==> src/rtl/edulent_pkg.sv <==
// Shared constants and loader state encoding for the Edulent core and its memory.
package edulent_pkg;

    localparam int MEM_DEPTH = 256;
    localparam int MEM_AW    = 8;
    localparam logic [7:0] STACK_TOP = 8'h7F;

    typedef enum logic [1:0] {
        RUN     = 2'd0,
        LOAD    = 2'd1,
        RELEASE = 2'd2
    } ld_state_t;

endpackage

==> src/rtl/edulent_ram.sv <==
// Byte array with one synchronous write port and one asynchronous read port.
module edulent_ram #(
    parameter int DEPTH = 256,
    parameter int AW    = 8
) (
    input  logic          clk,
    input  logic          we,
    input  logic [AW-1:0] waddr,
    input  logic [7:0]    wdata,
    input  logic [AW-1:0] raddr,
    output logic [7:0]    rdata
);

    logic [7:0] mem [DEPTH];

    // Contents are deliberately never reset so a reset cannot erase a loaded program.
    always_ff @(posedge clk) begin
        if (we) begin
            mem[waddr] <= wdata;
        end
    end

    assign rdata = mem[raddr];

endmodule

==> src/rtl/edulent_mem.sv <==
// Memory responder for the Edulent core: 256-byte unified RAM plus a byte-serial
// program loader that holds the core in reset while filling memory.
module edulent_mem
    import edulent_pkg::*;
#(
    parameter int DEPTH = MEM_DEPTH,
    parameter int AW    = MEM_AW
) (
    input  logic       i_clk,
    input  logic       i_rstn,
    input  logic [7:0] i_mem_addr,
    input  logic [7:0] i_mem_data_write,
    input  logic       i_mem_write_enable,
    output logic [7:0] o_mem_data_read,
    input  logic       i_ld_start,
    input  logic       i_ld_valid,
    input  logic [7:0] i_ld_data,
    input  logic       i_ld_last,
    output logic       o_ld_ready,
    output logic [8:0] o_ld_count,
    output logic       o_ld_err,
    output logic       o_cpu_rstn
);

    ld_state_t     state;
    logic [AW-1:0] ld_addr;
    logic [8:0]    ld_count;
    logic          ld_err;
    logic          ld_ready;
    logic          cpu_rstn;

    logic          ld_accept;
    logic          ram_we;
    logic [AW-1:0] ram_waddr;
    logic [7:0]    ram_wdata;
    logic [7:0]    ram_rdata;

    assign ld_accept = i_ld_valid & ld_ready;

    // ld_ready and cpu_rstn are registered alongside the state so they never glitch.
    always_ff @(posedge i_clk or negedge i_rstn) begin
        if (!i_rstn) begin
            state    <= RUN;
            ld_addr  <= '0;
            ld_count <= '0;
            ld_err   <= 1'b0;
            ld_ready <= 1'b0;
            cpu_rstn <= 1'b1;
        end else begin
            case (state)
                RUN: begin
                    if (i_ld_start) begin
                        state    <= LOAD;
                        ld_addr  <= '0;
                        ld_count <= '0;
                        ld_err   <= 1'b0;
                        ld_ready <= 1'b1;
                        cpu_rstn <= 1'b0;
                    end
                end
                LOAD: begin
                    if (ld_accept) begin
                        ld_addr <= ld_addr + 1'b1;
                        if (ld_count != 9'(DEPTH)) begin
                            ld_count <= ld_count + 9'd1;
                        end
                        // DEPTH is a power of two, so all-ones is the wrap point.
                        if ((&ld_addr) && !i_ld_last) begin
                            ld_err <= 1'b1;
                        end
                        if (i_ld_last) begin
                            state    <= RELEASE;
                            ld_ready <= 1'b0;
                        end
                    end
                end
                RELEASE: begin
                    state    <= RUN;
                    cpu_rstn <= 1'b1;
                end
                default: begin
                    state    <= RUN;
                    ld_ready <= 1'b0;
                    cpu_rstn <= 1'b1;
                end
            endcase
        end
    end

    always_comb begin
        ram_we    = 1'b0;
        ram_waddr = i_mem_addr[AW-1:0];
        ram_wdata = i_mem_data_write;
        if (state == RUN) begin
            ram_we = i_mem_write_enable;
        end else if (ld_accept) begin
            ram_we    = 1'b1;
            ram_waddr = ld_addr;
            ram_wdata = i_ld_data;
        end
    end

    edulent_ram #(
        .DEPTH(DEPTH),
        .AW   (AW)
    ) u_ram (
        .clk  (i_clk),
        .we   (ram_we),
        .waddr(ram_waddr),
        .wdata(ram_wdata),
        .raddr(i_mem_addr[AW-1:0]),
        .rdata(ram_rdata)
    );

    assign o_mem_data_read = (state == LOAD) ? 8'h00 : ram_rdata;
    assign o_ld_ready      = ld_ready;
    assign o_ld_count      = ld_count;
    assign o_ld_err        = ld_err;
    assign o_cpu_rstn      = cpu_rstn;

endmodule

==> config.mk <==
export PLATFORM = ihp-sg13g2
export DESIGN_NAME = edulent_mem
export DESIGN_NICKNAME = d
export VERILOG_FILES = /design/src/rtl/edulent_pkg.sv /design/src/rtl/edulent_ram.sv /design/src/rtl/edulent_mem.sv
export SDC_FILE = /design/constraint.sdc
export NUM_CORES = 2
export LEC_CHECK = 0
export BUFFER_PORTS_ARGS = -buffer_cell sg13g2_buf_4
export CORE_MARGIN = 24
export CORE_UTILIZATION = 39
export DETAILED_ROUTE_END_ITERATION = 10
export PLACE_DENSITY_LB_ADDON = 0.08
export SYNTH_ARGS = -nofsm -noshare
export SYNTH_HDL_FRONTEND = slang
export SYNTH_SLANG_ARGS = --single-unit
==> constraint.sdc <==
create_clock -name i_clk -period 1.84 [get_ports i_clk]
set_input_delay 0.368 -clock i_clk [delete_from_list [all_inputs] [get_ports i_clk]]
set_output_delay 0.368 -clock i_clk [all_outputs]
set_load 0.02 [all_outputs]
**Word level (Yosys, flattened, before mapping)**

Memories as Yosys holds them, arrays and structs flattened.
Index checks and enable logic that the tools add are counted.

- Bits in registers: 22
- Bits in writable memories: 2048
- Input port bits: 30
- Output and inout bits: 20
- Word-level logic and storage cells: 60
- Memories kept: 1

- Add/subtract/negate cells: 2
- Equal/unequal tests: 8
- Multiplexer cells: 29
- Bitwise logic cells: 3
- Reductions and logical operators: 11

Memory list:

| memory | words | bits a word | rd ports | clocked after Yosys merged registers in | wr ports | RTL line | source |
|---|---|---|---|---|---|---|---|
| u_ram.mem | 256 | 8 | 1 | 0 | 1 | edulent_ram.sv:14 | `logic [7:0] mem [DEPTH];` |

Operators by type and width:

| kind | number |
|---|---|
| $mux 8 | 7 |
| $mux 9 | 3 |
| $pmux 9 s2 | 1 |
| $pmux 8 s2 | 1 |
| $reduce_and 4->1 | 3 |
| $mux 1 | 10 |
| $ne 2x2->1 const B | 5 |
| $add 9x1->9 const B | 1 |
| $ne 9x9->1 const B | 1 |
| $add 8x1->8 const B | 1 |
| $reduce_and 8->1 | 1 |
| $mux 2 | 3 |
| $reduce_and 3->1 | 2 |
| $pmux 1 s2 | 2 |
| $pmux 2 s2 | 1 |
| $pmux 1 s3 | 1 |
| $eq 2x1->1 const B | 1 |
| $eq 2x2->1 const B | 1 |
| $logic_not 2->1 | 1 |
| $not 1->1 | 2 |
| $reduce_and 2->1 | 1 |
| $reduce_bool 2->1 | 1 |
| $and 1x1->1 | 1 |
| $logic_and 1x1->1 | 1 |
| $logic_not 1->1 | 1 |

**Depth between registers and ports, before layout**

- Depth after elaboration: 5
- Depth in mapped cells: 13
- Gate-level depth less buffers: 7

**Modules after synthesis**

A second synthesis with hierarchy kept.

- Cell total of the unflattened synthesis: 6448
- Area, all modules: 181042.7 um^2

Modules (own cells, without submodules):

| module | times used | cells an instance | area an instance (um^2) | sequential area each (um^2) |
|---|---|---|---|---|
| edulent_ram | 1 | 6308 | 178649.6 | 100329.1 |
| edulent_mem | 1 | 140 | 2393.1 | 1077.8 |

**Least setup slack after synthesis**

No wires, ideal clock.

- Path type: input to output
- From: in i_mem_addr[2]
- To: out o_mem_data_read[6]
- Data arrival time: 1618 ps
- Required time: 1472 ps
- Setup slack: -146 ps
- Stages: 9
- Path buffers: 4
- Path through: buf_8 > buf_8 > buf_8 > buf_4 > mux4_1 > mux4_1 > mux4_1 > a22oi_1 > o21ai_1

- Longest elaborated chain between the ends: 2

Ends and longest elaborated chain:

| item | RTL line | source |
|---|---|---|
| start: declaration | edulent_mem.sv:11 | `input logic [7:0] i_mem_addr,` |
| $mem_v2 256x8 | n/a |  |
| $mux 8 | edulent_mem.sv:115 | `assign o_mem_data_read = (state == LOAD) ? 8'h00 : ram_rdata;` |
| end: declaration | edulent_mem.sv:14 | `output logic [7:0] o_mem_data_read,` |

No other way between the ends.

**Final worst setup path**

Same ends and word-level chain as after synthesis.

==> flow_metrics.py <==
metrics = {
    "outcome": {
        "outcome": "finished with violations",
        "violations": "fanout limit, setup timing",
    },
    "route": {
        "ant_nets": 0,
        "wire_per_inst_um": 42.6,
        "num_vias": 61500,
        "wl_metal3_um": 218000,
        "drc_errors": 0,
        "metal4_wirelength_um": 6840,
        "drt_wl_total_um": 449000,
        "vias_per_cell": 5.83,
        "drt-metal2-wl_um": 225000,
        "first_pass_iters": 4,
        "top_layer": "Metal5",
        "drt_iter0_drc": 2425,
    },
    "timing": {
        "drv_fanout": 2,
        "min_period_ns": 3.01,
        "fin_ws_ns": -1.17,
        "finalMaxSlewViolations": 0,
        "hold_viol": 0,
        "finalCritPeriodShare": 1.64,
        "fmax_ghz": 0.332,
        "setup_viol": 760,
        "skew_ns": 0.0203,
        "rsz0062_at_grt": "true",
        "worst_slew_pin_slew_ns": 0.535,
        "timing.slew.headroom": 0.786,
    },
    "pwr": {
        "ir_drop_mv": 9.92,
        "powerDensity_nw_per_um2": 541,
        "leakagePower_nw": 17000,
    },
    "yosys": {
        "syn_avg_cell_area_um2": 28.2,
        "synth_cell_types": 39,
        "ys_ff_latch": 2070,
        "synth_compound_area_frac": 0.0167,
        "yosysWarnings": 1,
        "synthCells": 6616,
        "synth-main-ff-cell": "dfrbpq_1",
        "synthMuxAreaShare": 0.320,
        "synthSimpleGateAreaFrac": 0.0339,
        "synth_area_um2": 186000,
        "synth-seq-area-share": 0.544,
        "synth_comb_area_leader": "multiplexers",
        "synth_xor_area_frac": 0.000390,
    },
    "run": {
        "max-cap-violations": 0,
    },
    "floorplanning": {
        "dieArea_um2": 546000,
        "fp-row-count": 182,
        "io_pins": 50,
        "die_h_um": 739,
        "chipWidth_um": 739,
        "start_util": 0.392,
        "nWellTaps": 0,
        "fp.coreArea_um2": 475000,
    },
    "placed_design": {
        "placedCellCount": 10100,
        "port_buffers": 49,
        "globalplace.congestion": 0.472,
        "dp_slack_ns": -1.62,
        "place_hpwl_um": 344000,
    },
    "setup_path": {
        "worst_path_max_delay_cell": "o21ai_1",
        "r2r_setup_slack_ns": 0,
        "r2r-start": "state[1]",
        "critical_path_arrival_ns": 2.65,
        "start_kind": "primary input",
        "crit_required_ns": 1.47,
        "cp_common_cell": "buf_8",
        "cp_cell_sequence": "buf_16 > buf_2 > buf_8 > buf_16 > buf_8 > buf_2 > mux4_1 > mux2_1 > mux2_1 > o21ai_1 > nor3_1 > a22oi_1 > o21ai_1 > buf_4 > buf_8",
        "cpPeakStageDelay_ns": 0.37,
        "r2r_end": "u_ram.mem[210][2]",
        "reg2reg_depth": 14,
        "path_max_fanout": 8,
        "path_class": "primary input to primary output",
        "crit_family": "buffers and inverters",
        "crit_path_end_kind": "primary output",
        "cp.depth": 15,
        "cp_num_buf_inv": 8,
    },
    "clock_tree": {
        "cts_buffers": 340,
        "clockBufferDepth": 4,
        "cts_max_level": 6,
        "cts_num_sinks": 2070,
        "cts_tree": "done",
        "cts.reportedPaths.clkPinSlew_ns": 0.03,
        "clk_latency_ns": 0.47,
        "cts-root-buf": "buf_16",
    },
    "grt": {
        "grt_pass1_vias": 68100,
        "grt_use_total": 0.103,
        "grt_max_degree": 17,
        "grt_pass1_wl_um": 623000,
        "antenna_found_initial": 17,
        "grt.overflow.total": 0,
    },
    "layout": {
        "final_nets": 10600,
        "mostFrequentLayoutCells": "mux2_1, dfrbpq_1, tiehi",
        "drive_gt1_frac": 0.168,
        "stdcell_count": 10500,
        "final_common_cell": "mux2_1",
        "syn2layout_area_growth_pct": 25.8,
    },
    "hold_path": {
        "hold_class": "primary input to flop",
        "hold_depth": 4,
        "min-delay-start": "i_ld_valid",
        "hold_end": "o_ld_ready",
    },
}
[per-layer routing]
layer,vias to the layer above,track usage
Metal3,613,0.185
Metal2,28800,0.230
Metal4,13,0.00255
Metal1,32100,-
Metal5,-,0.0000858
[kinds of logic after synthesis]
| kind of cell | Yosys count |
|---|---|
| buffers and inverters | 845 |
| muxes | 2714 |
| xor gates and xnor gates | 5 |
| AOI/OAI and AO/OA | 297 |
| DFF | 2070 |
| other | 1 |
| and+or+nand+nor | 684 |
[Yosys cell counts, types with 49 or more instances]
library cell | count | share of area
o21ai_1 | 143 | 0.0070
dfrbpq_1 | 2070 | 0.54
buf_1 | 74 | 0.0029
nand2_1 | 68 | 0.0026
buf_8 | 280 | 0.035
nand2b_1 | 80 | 0.0039
mux4_1 | 516 | 0.11
buf_16 | 99 | 0.024
or2_1 | 186 | 0.0091
buf_2 | 225 | 0.011
mux2_1 | 2198 | 0.21
nor2_1 | 72 | 0.0028
buf_4 | 140 | 0.011
or2_2 | 80 | 0.0047
a21oi_1 | 49 | 0.0024
a221oi_1 | 57 | 0.0044
[where the power goes]
group / total (mW) / switching (mW) / internal [mW]
logic: 15.3 / 6.97 / 8.31
clock network: 42.1 / 14.5 / 27.6
registers: 69.5 / 1.66 / 67.8
total: 127 / 23.1 / 104
[what timing repair did]
| item | CTS | global route |
|---|---|---|
| setup endpoints to repair | 1099 | 1783 |
| hold buffers | 3 | 0 |
| cloned | 0 | 0 |
| setup buffers | 27 | 82 |
| pin swaps | 41 | 63 |
| resized for setup | 87 | 172 |
| endpoints found under the hold margin | 8 | 0 |
[cell type report]
type | count | area, um2
Multi-Input combinational cell | 3700 | 69200
Timing Repair Buffer | 2350 | 32900
Clock inverter | 1 | 7.26
Clock buffer | 349 | 15800
Tie cell | 2048 | 14900
Sequential cell | 2070 | 101000
Fill cell | 25300 | 241000
Inverter | 27 | 161
Antenna cell | 1 | 5.44
[flip-flops by register name, summed over array words and instances (netlist names)]
| signal | cells |
|---|---|
| o_ld_err | 1 |
| o_ld_ready | 1 |
| o_cpu_rstn | 1 |
| u_ram.mem | 2048 |
| o_ld_count | 9 |
| ld_addr | 8 |
| state | 2 |
[tightest hold or removal path, cell delays in order]
cell and delay (ns):
buf_4 0.08, a21oi_1 0.08, o21ai_1 0.07, nand2b_1 0.05
[worst max-delay path by stage]
stage               slack [ns]                 end              start
global placement         -1.61  o_mem_data_read[6]      i_mem_addr[2]
global route             -1.53  o_mem_data_read[0]  u_ram.mem[236][0]
finish                   -1.17  o_mem_data_read[6]      i_mem_addr[2]
CTS                      -1.43  o_mem_data_read[0]  u_ram.mem[234][0]
floorplan                -0.05  o_mem_data_read[0]      i_mem_addr[2]
detailed placement       -1.62  o_mem_data_read[6]      i_mem_addr[2]
[per-stage QoR]
| stage | instance area [um2] | total power, mW | setup TNS [ns] | util | hold WS (ns) |
|---|---|---|---|---|---|
| floorplan | 202000 | 78.1 | -0.124 | - | 0.292 |
| global placement | 215000 | 84.7 | -1356.86 | 0.453 | 0.308 |
| detailed placement | 215000 | 84.9 | -1348.09 | 0.453 | 0.307 |
| CTS | 232000 | 127 | -9.57 | 0.489 | 0.0522 |
| global route | 234000 | 130 | -26.91 | 0.493 | 0.0775 |
| finish | 234000 | 127 | -38.07 | 0.493 | 0.242 |
Power figures use the tool's default switching activity.
